`src/rtl/user_input_loader.sv`:
```
// user_input_loader: conditions raw key and button inputs, then assembles a
// four-digit BCD entry for the memorization game. The entry is committed
// (ready) when the player presses enter on a full entry during the input phase.
module user_input_loader #(
  parameter int DEBOUNCE_CYCLES = 1000000,
  parameter int NUM_DIGITS      = 4
) (
  input  logic                    clk,
  input  logic                    rst,
  input  logic                    inputEnable,
  input  logic [3:0]              keyCode,
  input  logic                    keyValid,
  input  logic                    btnEnter,
  input  logic                    btnClear,
  output logic [4*NUM_DIGITS-1:0] userInt,
  output logic [2:0]              digitCount,
  output logic                    ready
);

  localparam int W     = 4 * NUM_DIGITS;
  localparam int CNT_W = (DEBOUNCE_CYCLES > 1) ? $clog2(DEBOUNCE_CYCLES) : 1;
  localparam logic [CNT_W-1:0] CNT_MAX  = CNT_W'(DEBOUNCE_CYCLES - 1);
  localparam logic [2:0]       CNT_LAST = 3'(NUM_DIGITS - 1);

  // Bit positions of the three conditioned inputs
  localparam int KEY   = 0;
  localparam int ENTER = 1;
  localparam int CLEAR = 2;

  typedef enum logic [1:0] {
    ST_IDLE  = 2'd0,
    ST_ENTRY = 2'd1,
    ST_FULL  = 2'd2,
    ST_DONE  = 2'd3
  } state_e;

  logic [2:0]       raw_s;
  logic [2:0]       sync1_q, sync2_q;
  logic [2:0]       deb_q, deb_d;
  logic [2:0]       deb_prev_q;
  logic [2:0]       ev_q;
  logic [CNT_W-1:0] cnt_q [3];
  logic [CNT_W-1:0] cnt_d [3];

  state_e         state_q, state_d;
  logic [W-1:0]   userInt_q, userInt_d;
  logic [2:0]     digitCount_q, digitCount_d;
  logic           ready_q, ready_d;

  logic           key_ev_s, enter_ev_s, clear_ev_s, key_ok_s;

  assign raw_s = {btnClear, btnEnter, keyValid};

  // Two-flop synchronizers for the asynchronous key and button levels
  always_ff @(posedge clk or negedge rst) begin
    if (!rst) begin
      sync1_q <= 3'b000;
      sync2_q <= 3'b000;
    end else begin
      sync1_q <= raw_s;
      sync2_q <= sync1_q;
    end
  end

  // Debounce counters: run while the input disagrees with the stable level
  always_comb begin
    deb_d = deb_q;
    for (int i = 0; i < 3; i++) begin
      cnt_d[i] = '0;
      if (sync2_q[i] != deb_q[i]) begin
        if (cnt_q[i] == CNT_MAX) begin
          deb_d[i] = ~deb_q[i];
          cnt_d[i] = '0;
        end else begin
          cnt_d[i] = cnt_q[i] + 1'b1;
        end
      end else begin
        cnt_d[i] = '0;
      end
    end
  end

  // Debounced levels and registered one-cycle press events
  always_ff @(posedge clk or negedge rst) begin
    if (!rst) begin
      deb_q      <= 3'b000;
      deb_prev_q <= 3'b000;
      ev_q       <= 3'b000;
      for (int i = 0; i < 3; i++) begin
        cnt_q[i] <= '0;
      end
    end else begin
      deb_q      <= deb_d;
      deb_prev_q <= deb_q;
      ev_q       <= deb_q & ~deb_prev_q;
      for (int i = 0; i < 3; i++) begin
        cnt_q[i] <= cnt_d[i];
      end
    end
  end

  assign key_ev_s   = ev_q[KEY];
  assign enter_ev_s = ev_q[ENTER];
  assign clear_ev_s = ev_q[CLEAR];
  assign key_ok_s   = key_ev_s && (keyCode <= 4'd9);

  // State and registered outputs
  always_ff @(posedge clk or negedge rst) begin
    if (!rst) begin
      state_q      <= ST_IDLE;
      userInt_q    <= '0;
      digitCount_q <= 3'd0;
      ready_q      <= 1'b0;
    end else begin
      state_q      <= state_d;
      userInt_q    <= userInt_d;
      digitCount_q <= digitCount_d;
      ready_q      <= ready_d;
    end
  end

  // Next state: phase exit beats clear, clear beats enter, enter beats key
  always_comb begin
    state_d = state_q;
    if (state_q == ST_IDLE) begin
      state_d = inputEnable ? ST_ENTRY : ST_IDLE;
    end else if (!inputEnable) begin
      state_d = ST_IDLE;
    end else if (clear_ev_s) begin
      state_d = ST_ENTRY;
    end else begin
      case (state_q)
        ST_ENTRY: begin
          if (!enter_ev_s && key_ok_s && (digitCount_q == CNT_LAST)) begin
            state_d = ST_FULL;
          end else begin
            state_d = ST_ENTRY;
          end
        end
        ST_FULL: begin
          state_d = enter_ev_s ? ST_DONE : ST_FULL;
        end
        ST_DONE: begin
          state_d = ST_DONE;
        end
        default: begin
          state_d = ST_IDLE;
        end
      endcase
    end
  end

  // Output datapath: digit shifting, counting and commit flag
  always_comb begin
    userInt_d    = userInt_q;
    digitCount_d = digitCount_q;
    ready_d      = ready_q;
    if (state_q == ST_IDLE) begin
      if (inputEnable) begin
        userInt_d    = '0;
        digitCount_d = 3'd0;
        ready_d      = 1'b0;
      end else begin
        ready_d      = ready_q;
      end
    end else if (!inputEnable) begin
      ready_d = 1'b0;
    end else if (clear_ev_s) begin
      userInt_d    = '0;
      digitCount_d = 3'd0;
      ready_d      = 1'b0;
    end else begin
      case (state_q)
        ST_ENTRY: begin
          if (!enter_ev_s && key_ok_s) begin
            userInt_d    = {userInt_q[W-5:0], keyCode};
            digitCount_d = digitCount_q + 3'd1;
          end else begin
            userInt_d    = userInt_q;
          end
        end
        ST_FULL: begin
          if (enter_ev_s) begin
            ready_d = 1'b1;
          end else begin
            ready_d = 1'b0;
          end
        end
        ST_DONE: begin
          ready_d = 1'b1;
        end
        default: begin
          ready_d = 1'b0;
        end
      endcase
    end
  end

  assign userInt    = userInt_q;
  assign digitCount = digitCount_q;
  assign ready      = ready_q;

endmodule

```
`config.mk`:
```
export PLATFORM = ihp-sg13g2
export DESIGN_NAME = user_input_loader
export DESIGN_NICKNAME = d
export VERILOG_FILES = /design/src/rtl/user_input_loader.sv
export SDC_FILE = /design/constraint.sdc
export NUM_CORES = 1
export LEC_CHECK = 0
export BUFFER_PORTS_ARGS = -buffer_cell sg13g2_buf_2
export CAP_MARGIN = 30
export CORE_MARGIN = 18
export CORE_UTILIZATION = 45
export DETAILED_ROUTE_END_ITERATION = 12
export HOLD_SLACK_MARGIN = 0.06
export PLACE_DENSITY = 0.69
export REMOVE_ABC_BUFFERS = 1
export SLEW_MARGIN = 40
export SYNTH_ARGS = -nofsm -noshare
export SYNTH_HDL_FRONTEND = slang
export SYNTH_SLANG_ARGS = --single-unit
```
`constraint.sdc`:
```
create_clock -name clk -period 1.9 [get_ports clk]
set_clock_uncertainty 0.1 [all_clocks]
set_input_delay 0.19 -clock clk [delete_from_list [all_inputs] [get_ports clk]]
set_output_delay 0.19 -clock clk [all_outputs]
set_load 0.1 [all_outputs]
```
==> metrics.yaml, run 1 <==
status:
  status: "complete, but fails checks"
  violations: "max-fanout violations"
cells_and_area:
  area_delta_synth_final_pct: 8.36
  layout-drive-gt1-share: 0.0951
  nets: 533
  n_antenna_cell: 0
route:
  via_count: 3472
  wl_metal3_um: 5110
  routed_via_density: 6.48
  wl_um: 12000
  ant_nets: 0
  first_iter_violations: 208
  drt-wirelength-per-cell_um: 22.4
  drt_first_pass_iters: 4
  top_layer: "Metal4"
  metal2_length_um: 6610
  wl_metal4_um: 275
  drc: 0
global_route:
  overflow: 0
  grt_pass1_vias: 3494
  track_usage: 0.0556
  grt_pass1_wl_um: 20500
  antenna_found_initial: 0
  grt_max_degree: 17
setup_path:
  start_kind: "flip-flop"
  criticalPathCategory: "flip-flop to flip-flop"
  end_kind: "flip-flop"
  critPathLaunch: "cnt_q[27]$_DFF_PN0_"
  r2r_cells: 4
  cp.arrival_ns: 1.52
  critPathMaxFanout: 8
  rrSetupSlack_ns: 0.47
  r2r_start: "cnt_q[27]$_DFF_PN0_"
  cp-endpoint: "cnt_q[37]$_DFF_PN0_"
  cp.required_ns: 1.99
  rr_endpoint: "cnt_q[37]$_DFF_PN0_"
sta:
  setup_viol_count_final: 0
  period_share: 0.754
  drv_fanout: 1
  clock.fmax_mhz: 698
  finalSetupTns_ns: 0
  hold_viol: 0
  period_needed_ns: 1.43
  relSlewSlack: 0.848
  holdWs_ns: 0.100
  worst_pin_slew_ns: 0.382
  maxSlewViolCount: 0
  rsz0062_at_grt: "false"
  setup_ws_ns: 0.467
power:
  max-vdd-ir-drop_v: 0.00296
  power_switching_mw: 0.588
  p_int_mw: 3.47
  power_density_nw_per_um2: 439
  switching_share: 0.145
  p_clk_frac: 0.289
  leakagePower_nw: 635
  seqPwrFrac: 0.688
  combPwrFrac: 0.023
  finalPower_mw: 4.06
yosys:
  synth_area_sq_um: 8530
  ys_types: 32
  yosys_warnings: 1
  avgSynthCellArea_sq_um: 18.0
  synth-seq-area-share: 0.557
  ys_ff_latch: 97
  synth_cells: 474
floorplanning:
  placementRows: 36
  well_tap_count: 0
  die_w_um: 174
  start_util: 0.457
  io_pins: 30
  core_sq_um: 18700
  die_h_um: 174
  dieArea_sq_um: 30200
clock_network:
  numCtsBuffers: 17
  clk_pin_slew_worst_paths_ns: 0.04
  h-tree-depth: 4
  cts_tree: "done"
  root_buffer: "buf_4"
  worstSkewPairLatency_ns: 0.33
  clockBufferDepth: 2
  clock_sinks: 97
placed_design:
  pre_cts_slack_ns: 0.470
  gp_congestion: 0.468
  dpl.hpwl_um: 8790
  port_buffers: 29
min_path:
  hold_path_class: "flip-flop to flip-flop"
flow_run:
  drv_cap: 0
layout by cell type (no fill, tap or decap), drive strengths merged, types with 9 or more instances in the layout:
cell type / synthesis / final
a21oi: 9 / 9
a221oi: 10 / 10
and4: 9 / 9
buf: 38 / 76
dfrbpq: 97 / 97
dlygate4sd3: 0 / 9
inv: 31 / 46
nand2: 32 / 32
nand3: 21 / 21
nand4: 18 / 18
nor2: 49 / 49
nor2b: 13 / 13
nor3: 22 / 22
nor4: 10 / 10
o21ai: 34 / 34
or3: 13 / 13
xnor2: 33 / 33
xor2: 13 / 13
critical path: stages (launching register included):
cell	delay [ns]
dfrbpq_1	0.21
nand4_1	0.36
or4_2	0.36
or3_1	0.15
a221oi_1	0.12
cells in the mapped netlist:
cell      count  area share
a21o_1        3      0.0045
a21oi_1       9      0.0096
a221oi_1     10       0.017
a22oi_1       1      0.0013
and2_1        1      0.0011
and3_1        3      0.0045
and4_1        9       0.015
buf_1        18       0.015
buf_2        11       0.012
buf_4         6       0.010
buf_8         3      0.0083
dfrbpq_1     97        0.56
inv_1        31       0.020
mux2_1        4      0.0085
nand2_1      32       0.027
nand2b_1      2      0.0021
nand3_1      21       0.022
nand3b_1      1      0.0015
nand4_1      18       0.023
nor2_1       48       0.041
nor2_2        1      0.0013
nor2b_1      13       0.014
nor3_1       22       0.023
nor4_1        7      0.0089
nor4_2        3      0.0077
o21ai_1      34       0.036
or2_1         3      0.0032
or3_1        13       0.019
or4_1         3      0.0051
or4_2         1      0.0019
xnor2_1      33       0.056
xor2_1       13       0.022
worst min path at each step:
stage / slack [ns] / endpoint / cells past startpoint / startpoint
after floorplan: 0.08 / sync2_q[0]$_DFF_PN0_ / 0 / sync1_q[0]$_DFF_PN0_
after global routing: 0.10 / sync2_q[2]$_DFF_PN0_ / 0 / sync1_q[2]$_DFF_PN0_
after CTS: 0.10 / sync2_q[2]$_DFF_PN0_ / 0 / sync1_q[2]$_DFF_PN0_
final: 0.10 / sync2_q[0]$_DFF_PN0_ / 0 / sync1_q[0]$_DFF_PN0_
after global placement: 0.09 / sync2_q[2]$_DFF_PN0_ / 0 / sync1_q[2]$_DFF_PN0_
after detailed placement: 0.09 / sync2_q[2]$_DFF_PN0_ / 0 / sync1_q[2]$_DFF_PN0_
area by class of cell:
class                   instances  area, sq um
clock buffers                  17          392
fillers                      1035         9440
multi-input cells             308         3220
clock inverters                15         81.6
repair buffers                 68          628
flip-flops and latches         97         4750
inverters                      31          169
cell families (layout without fill, tap and decap cells):
| logic type | Yosys count | count (layout) | share of synthesized area |
|---|---|---|---|
| AOI/OAI and AO/OA | 57 | 57 | 0.0685 |
| xor gates and xnor gates | 46 | 46 | 0.0783 |
| buffers and inverters | 69 | 131 | 0.0653 |
| DFF | 97 | 97 | 0.557 |
| muxes | 4 | 4 | 0.00851 |
| and+or+nand+nor | 201 | 201 | 0.222 |
flip-flops by register name, indices dropped and copies added (netlist names):
name and count:
deb_prev_q 3, ready 1, state_q 2, ev_q 3, cnt_q 60, sync1_q 3, deb_q 3, sync2_q 3
userInt 16, digitCount 3
metrics by stage:
stage	instance area (sq um)	util	instances
global route	9240	0.495	536
CTS	9240	0.495	536
floorplan	8140	-	436
finish	9240	0.495	536
detailed placement	8620	0.462	495
global placement	8620	0.462	495
layer usage:
layer | track usage | up-vias
Metal4 | 0 | 0
Metal5 | 0 | -
Metal3 | 0.0823 | 65
Metal1 | - | 1795
Metal2 | 0.148 | 1612
power groups by stage:
stage	sequential, mW	clock [mW]	combinational, mW
2_1_floorplan	2.82	0	0.0305
3_3_place_gp	2.82	0	0.0823
3_5_place_dp	2.82	0	0.0847
4_1_cts	2.79	1.21	0.0965
5_1_grt	2.79	1.28	0.107
6_report	2.79	1.17	0.0945
repair_timing:
item                      CTS  global route
setup buffers               0             0
hold endpoints to repair   14             0
resized for setup           0             0
hold buffers                9             0
Note: power is estimated with default switching activity, not from simulation.
==> inputs of run 2 (changes only) <==
ABC_AREA = 1   (was not set)
PLACE_DENSITY = 0.72   (was 0.69)
clock period = 1.2 ns   (was 1.9 ns; I/O delays follow)
==> run 2 against run 1 <==
  * The flow finishes with violations (max-fanout violations, negative setup slack)
  * Core utilization increased by 10 points
  * Sequential share of layout area down 3.7 points
  * Synthesized cell count is 5.9% lower
  * Register-to-register slack lost 0.91 ns
  * Die area shrank 8.7%
  * Cell count up 22%
  * First-iteration DRC count shrank 36%
  * Critical endpoint is now cnt_q[17]$_DFF_PN0_
  * Largest cell class unchanged
  * Highest routed layer unchanged
==> metrics.yaml, run 2 <==
power:
  power_density_nw_per_um2: 696  # was 439 nW/um^2
  max-vdd-ir-drop_v: 0.0127  # was 0.00296 V
  leakagePower_nw: 482  # was 635 nW
setup_path:
  critPathMaxFanout: 3  # was 8
  cp_slowest_cell: "dfrbpq_2"  # was nand4_1
  end_kind: "flip-flop"  # unchanged
  rrSetupSlack_ns: -0.44  # was 0.47 ns
  r2r_cells: 12  # was 4
  r2r_start: "cnt_q[2]$_DFF_PN0_"  # was cnt_q[27]$_DFF_PN0_
  path_buf_inv: 1  # was 0
  critPathTopFamily: "simple AND/OR/NAND/NOR gates"  # unchanged
  cp_cell_sequence: "nand3_1 -> nor3_2 -> nand3_1 -> nor3_2 -> nand3_1 -> nor3_2 -> nand3_1 -> buf_1 -> nor2_2 -> and2_2 -> nor2_2 -> nor3_2"  # was nand4_1 -> or4_2 -> or3_1 -> a221oi_1
  cp.required_ns: 1.31  # was 1.99 ns
  start_kind: "flip-flop"  # unchanged
  max_stage_delay_ns: 0.19  # was 0.36 ns
  criticalPathCategory: "flip-flop to flip-flop"  # unchanged
  rr_endpoint: "cnt_q[17]$_DFF_PN0_"  # was cnt_q[37]$_DFF_PN0_
  cp.arrival_ns: 1.76  # was 1.52 ns
sta:
  period_share: 1.37  # was 0.754
  period_needed_ns: 1.64  # was 1.43 ns
  maxSlewViolCount: 0  # unchanged
  rsz0062_at_grt: "true"  # was false
  holdWs_ns: 0.0943  # was 0.100 ns
  clock.fmax_mhz: 608  # was 698 MHz
  relSlewSlack: 0.912  # was 0.848
  drv_fanout: 1  # unchanged
  hold_viol: 0  # unchanged
  setup_ws_ns: -0.444  # was 0.467 ns
  worst_pin_slew_ns: 0.221  # was 0.382 ns
  setup_viol_count_final: 33  # was 0
  finalSetupTns_ns: -8.16  # was 0 ns
yosys:
  yosys.area.top_type: "dfrbpq_1"  # unchanged
  synth_area_sq_um: 7600  # was 8530 sq um
  synth-seq-area-share: 0.625  # was 0.557
  synth.top_cell.area_share: 0.625  # was 0.557
  synth_cells: 446  # was 474
  yosys_warnings: 1  # unchanged
  ys_types: 24  # was 32
  synth_common_cells: "dfrbpq_1, nor2_1, inv_1, nor3_1, nand2_1"  # was dfrbpq_1, nor2_1, o21ai_1, xnor2_1, nand2_1
  synthTopCellsByArea: "dfrbpq_1, nor2_1, nor3_1"  # was dfrbpq_1, xnor2_1, nor2_1
  ys_ff_latch: 97  # unchanged
  avgSynthCellArea_sq_um: 17.0  # was 18.0 sq um
  yosysMostFrequentCell: "dfrbpq_1"  # unchanged
  ys.flop_type: "dfrbpq_1"  # unchanged
clock_network:
  numCtsBuffers: 17  # unchanged
  root_buffer: "buf_4"  # unchanged
  clockBufferDepth: 2  # unchanged
  worstSkewPairLatency_ns: 0.34  # was 0.33 ns
  clock_sinks: 97  # unchanged
  clk_pin_slew_worst_paths_ns: 0.04  # about the same
  h-tree-depth: 4  # unchanged
  cts_tree: "done"  # unchanged
route:
  ant_nets: 0  # unchanged
  first_iter_violations: 134  # was 208
  routed_via_density: 5.42  # was 6.48
  drt_first_pass_iters: 4  # unchanged
  drc: 0  # unchanged
  wl_um: 12800  # was 12000 um
  drt-wirelength-per-cell_um: 19.6  # was 22.4 um
  via_count: 3537  # was 3472
cells_and_area:
  largest_reg_flops: 60  # unchanged
  top_register: "cnt_q"  # unchanged
  layout-drive-gt1-share: 0.264  # was 0.0951
  nFillCells: 838  # was 1035
  stdcell_area_sq_um: 9970  # was 9240 sq um
  area.sequential_sq_um: 4760  # was 4750 sq um
  fin_util: 0.598  # was 0.495
  area_delta_synth_final_pct: 31.1  # was 8.36%
  layout_commonest_cell: "buf_1"  # was dfrbpq_1
  n_antenna_cell: 0  # unchanged
  nets: 649  # was 533
  multiInputGateArea_sq_um: 2660  # was 3220 sq um
  layout_common_cells: "buf_1, dfrbpq_1, inv_1"  # was dfrbpq_1, nor2_1, inv_1
placed_design:
  gp_congestion: 0.495  # was 0.468
  port_buffers: 29  # unchanged
  place_area_sq_um: 8750  # was 8620 sq um
  pre_cts_slack_ns: -0.399  # was 0.470 ns
  dpl.hpwl_um: 8820  # was 8790 um
min_path:
  hold_path_depth: 7  # was 0
  hold_start: "keyCode[3]"  # was sync1_q[0]$_DFF_PN0_
  hold_path_class: "primary input to flip-flop"  # was flip-flop to flip-flop
  holdPathEnd: "state_q[1]$_DFF_PN0_"  # was sync2_q[0]$_DFF_PN0_
global_route:
  antenna_found_initial: 0  # unchanged
  track_usage: 0.0661  # was 0.0556
  grt_pass1_wl_um: 21700  # was 20500 um
  grt_pass1_vias: 3728  # was 3494
  grt_max_degree: 17  # unchanged
  overflow: 0  # unchanged
floorplanning:
  placementRows: 34  # was 36
  start_util: 0.457  # about the same
  io_pins: 30  # unchanged
  dieArea_sq_um: 27600  # was 30200 sq um
  well_tap_count: 0  # unchanged
  die_w_um: 166  # was 174 um
  core_sq_um: 16700  # was 18700 sq um
  die_h_um: 166  # was 174 um
status:
  violations: "max-fanout violations, negative setup slack"  # was max-fanout violations
  status: "complete, but fails checks"  # unchanged
flow_run:
  drv_cap: 0  # unchanged
-- run 2: cell count changes after synthesis, moves of 11 or more --
cell / change
buf_1: -14
nor3_2: +15
nand2_1: +17
xnor2_1: -32
or3_1: -13
nor3_1: +28
nand4_1: -14
o21ai_1: -13
inv_1: +42
buf_2: -11
nor2_1: +32
-- run 2: how the worst max path moves through the flow --
stage,slack (ns),cells past startpoint,from,to
6_report,-0.44,12,cnt_q[2]$_DFF_PN0_,cnt_q[17]$_DFF_PN0_
5_1_grt,-0.62,11,cnt_q[41]$_DFF_PN0_,cnt_q[58]$_DFF_PN0_
4_1_cts,-0.40,12,cnt_q[22]$_DFF_PN0_,cnt_q[39]$_DFF_PN0_
3_5_place_dp,-0.40,11,cnt_q[22]$_DFF_PN0_,cnt_q[39]$_DFF_PN0_
3_3_place_gp,-0.31,12,cnt_q[22]$_DFF_PN0_,cnt_q[39]$_DFF_PN0_
2_1_floorplan,-0.48,12,cnt_q[20]$_DFF_PN0_,cnt_q[39]$_DFF_PN0_
-- run 2: power by group --
| group | switching [mW] | total, mW | internal [mW] |
|---|---|---|---|
| logic | 0.407 | 0.554 | 0.147 |
| clock network | 0.818 | 1.86 | 1.04 |
| registers | 0.0378 | 4.52 | 4.49 |
| total | 1.26 | 6.94 | 5.68 |
-- run 2: through the flow --
stage	cells	power (mW)
after detailed placement	587	5.09
after global placement	587	5.08
after global routing	652	7.16
after floorplan	442	4.90
final	652	6.94
after CTS	668	6.97
-- run 2: metal layers --
| metal | track usage | part of all wire | wire length [um] | up-vias |
|---|---|---|---|---|
| Metal1 | - | - | - | 1912 |
| Metal2 | 0.180 | 0.58 | 7340 | 1552 |
| Metal3 | 0.0953 | 0.40 | 5050 | 73 |
| Metal4 | 0 | 0.029 | 365 | 0 |
| Metal5 | 0 | 0 | 0 | - |
-- run 2: layout make-up --
type / instances / share of cell area
Sequential cell: 97 / 0.477
Multi-Input combinational cell: 271 / 0.267
Clock inverter: 15 / 0.00819
Inverter: 74 / 0.0444
Timing Repair Buffer: 178 / 0.164
Clock buffer: 17 / 0.0393
-- run 2: worst register-to-register path, stage delays in order, from the launching register on --
cell and delay (ns):
dfrbpq_2 0.19, nand3_1 0.11, nor3_2 0.11, nand3_1 0.13, nor3_2 0.10, nand3_1 0.14
nor3_2 0.11, nand3_1 0.15, buf_1 0.11, nor2_2 0.07, and2_2 0.12, nor2_2 0.04
nor3_2 0.06
-- run 2: what timing repair did --
action | CTS | global route
hold endpoints to repair | 25 | 0
pin swaps | 10 | 23
resized for setup | 41 | 67
endpoints found under the setup margin | 34 | 65
hold buffers | 9 | 0
setup buffers | 63 | 21
-- run 2: logic make-up (layout without fill, tap and decap cells) --
logic type                count (synthesis)  count (layout)  share of synthesized area
buffers and inverters                    78             284                     0.0570
AOI/OAI and AO/OA                        29              29                     0.0351
DFF                                      97              97                      0.625
xor gates and xnor gates                  4               4                    0.00764
and+or+nand+nor                         235             235                      0.268
muxes                                     3               3                    0.00716
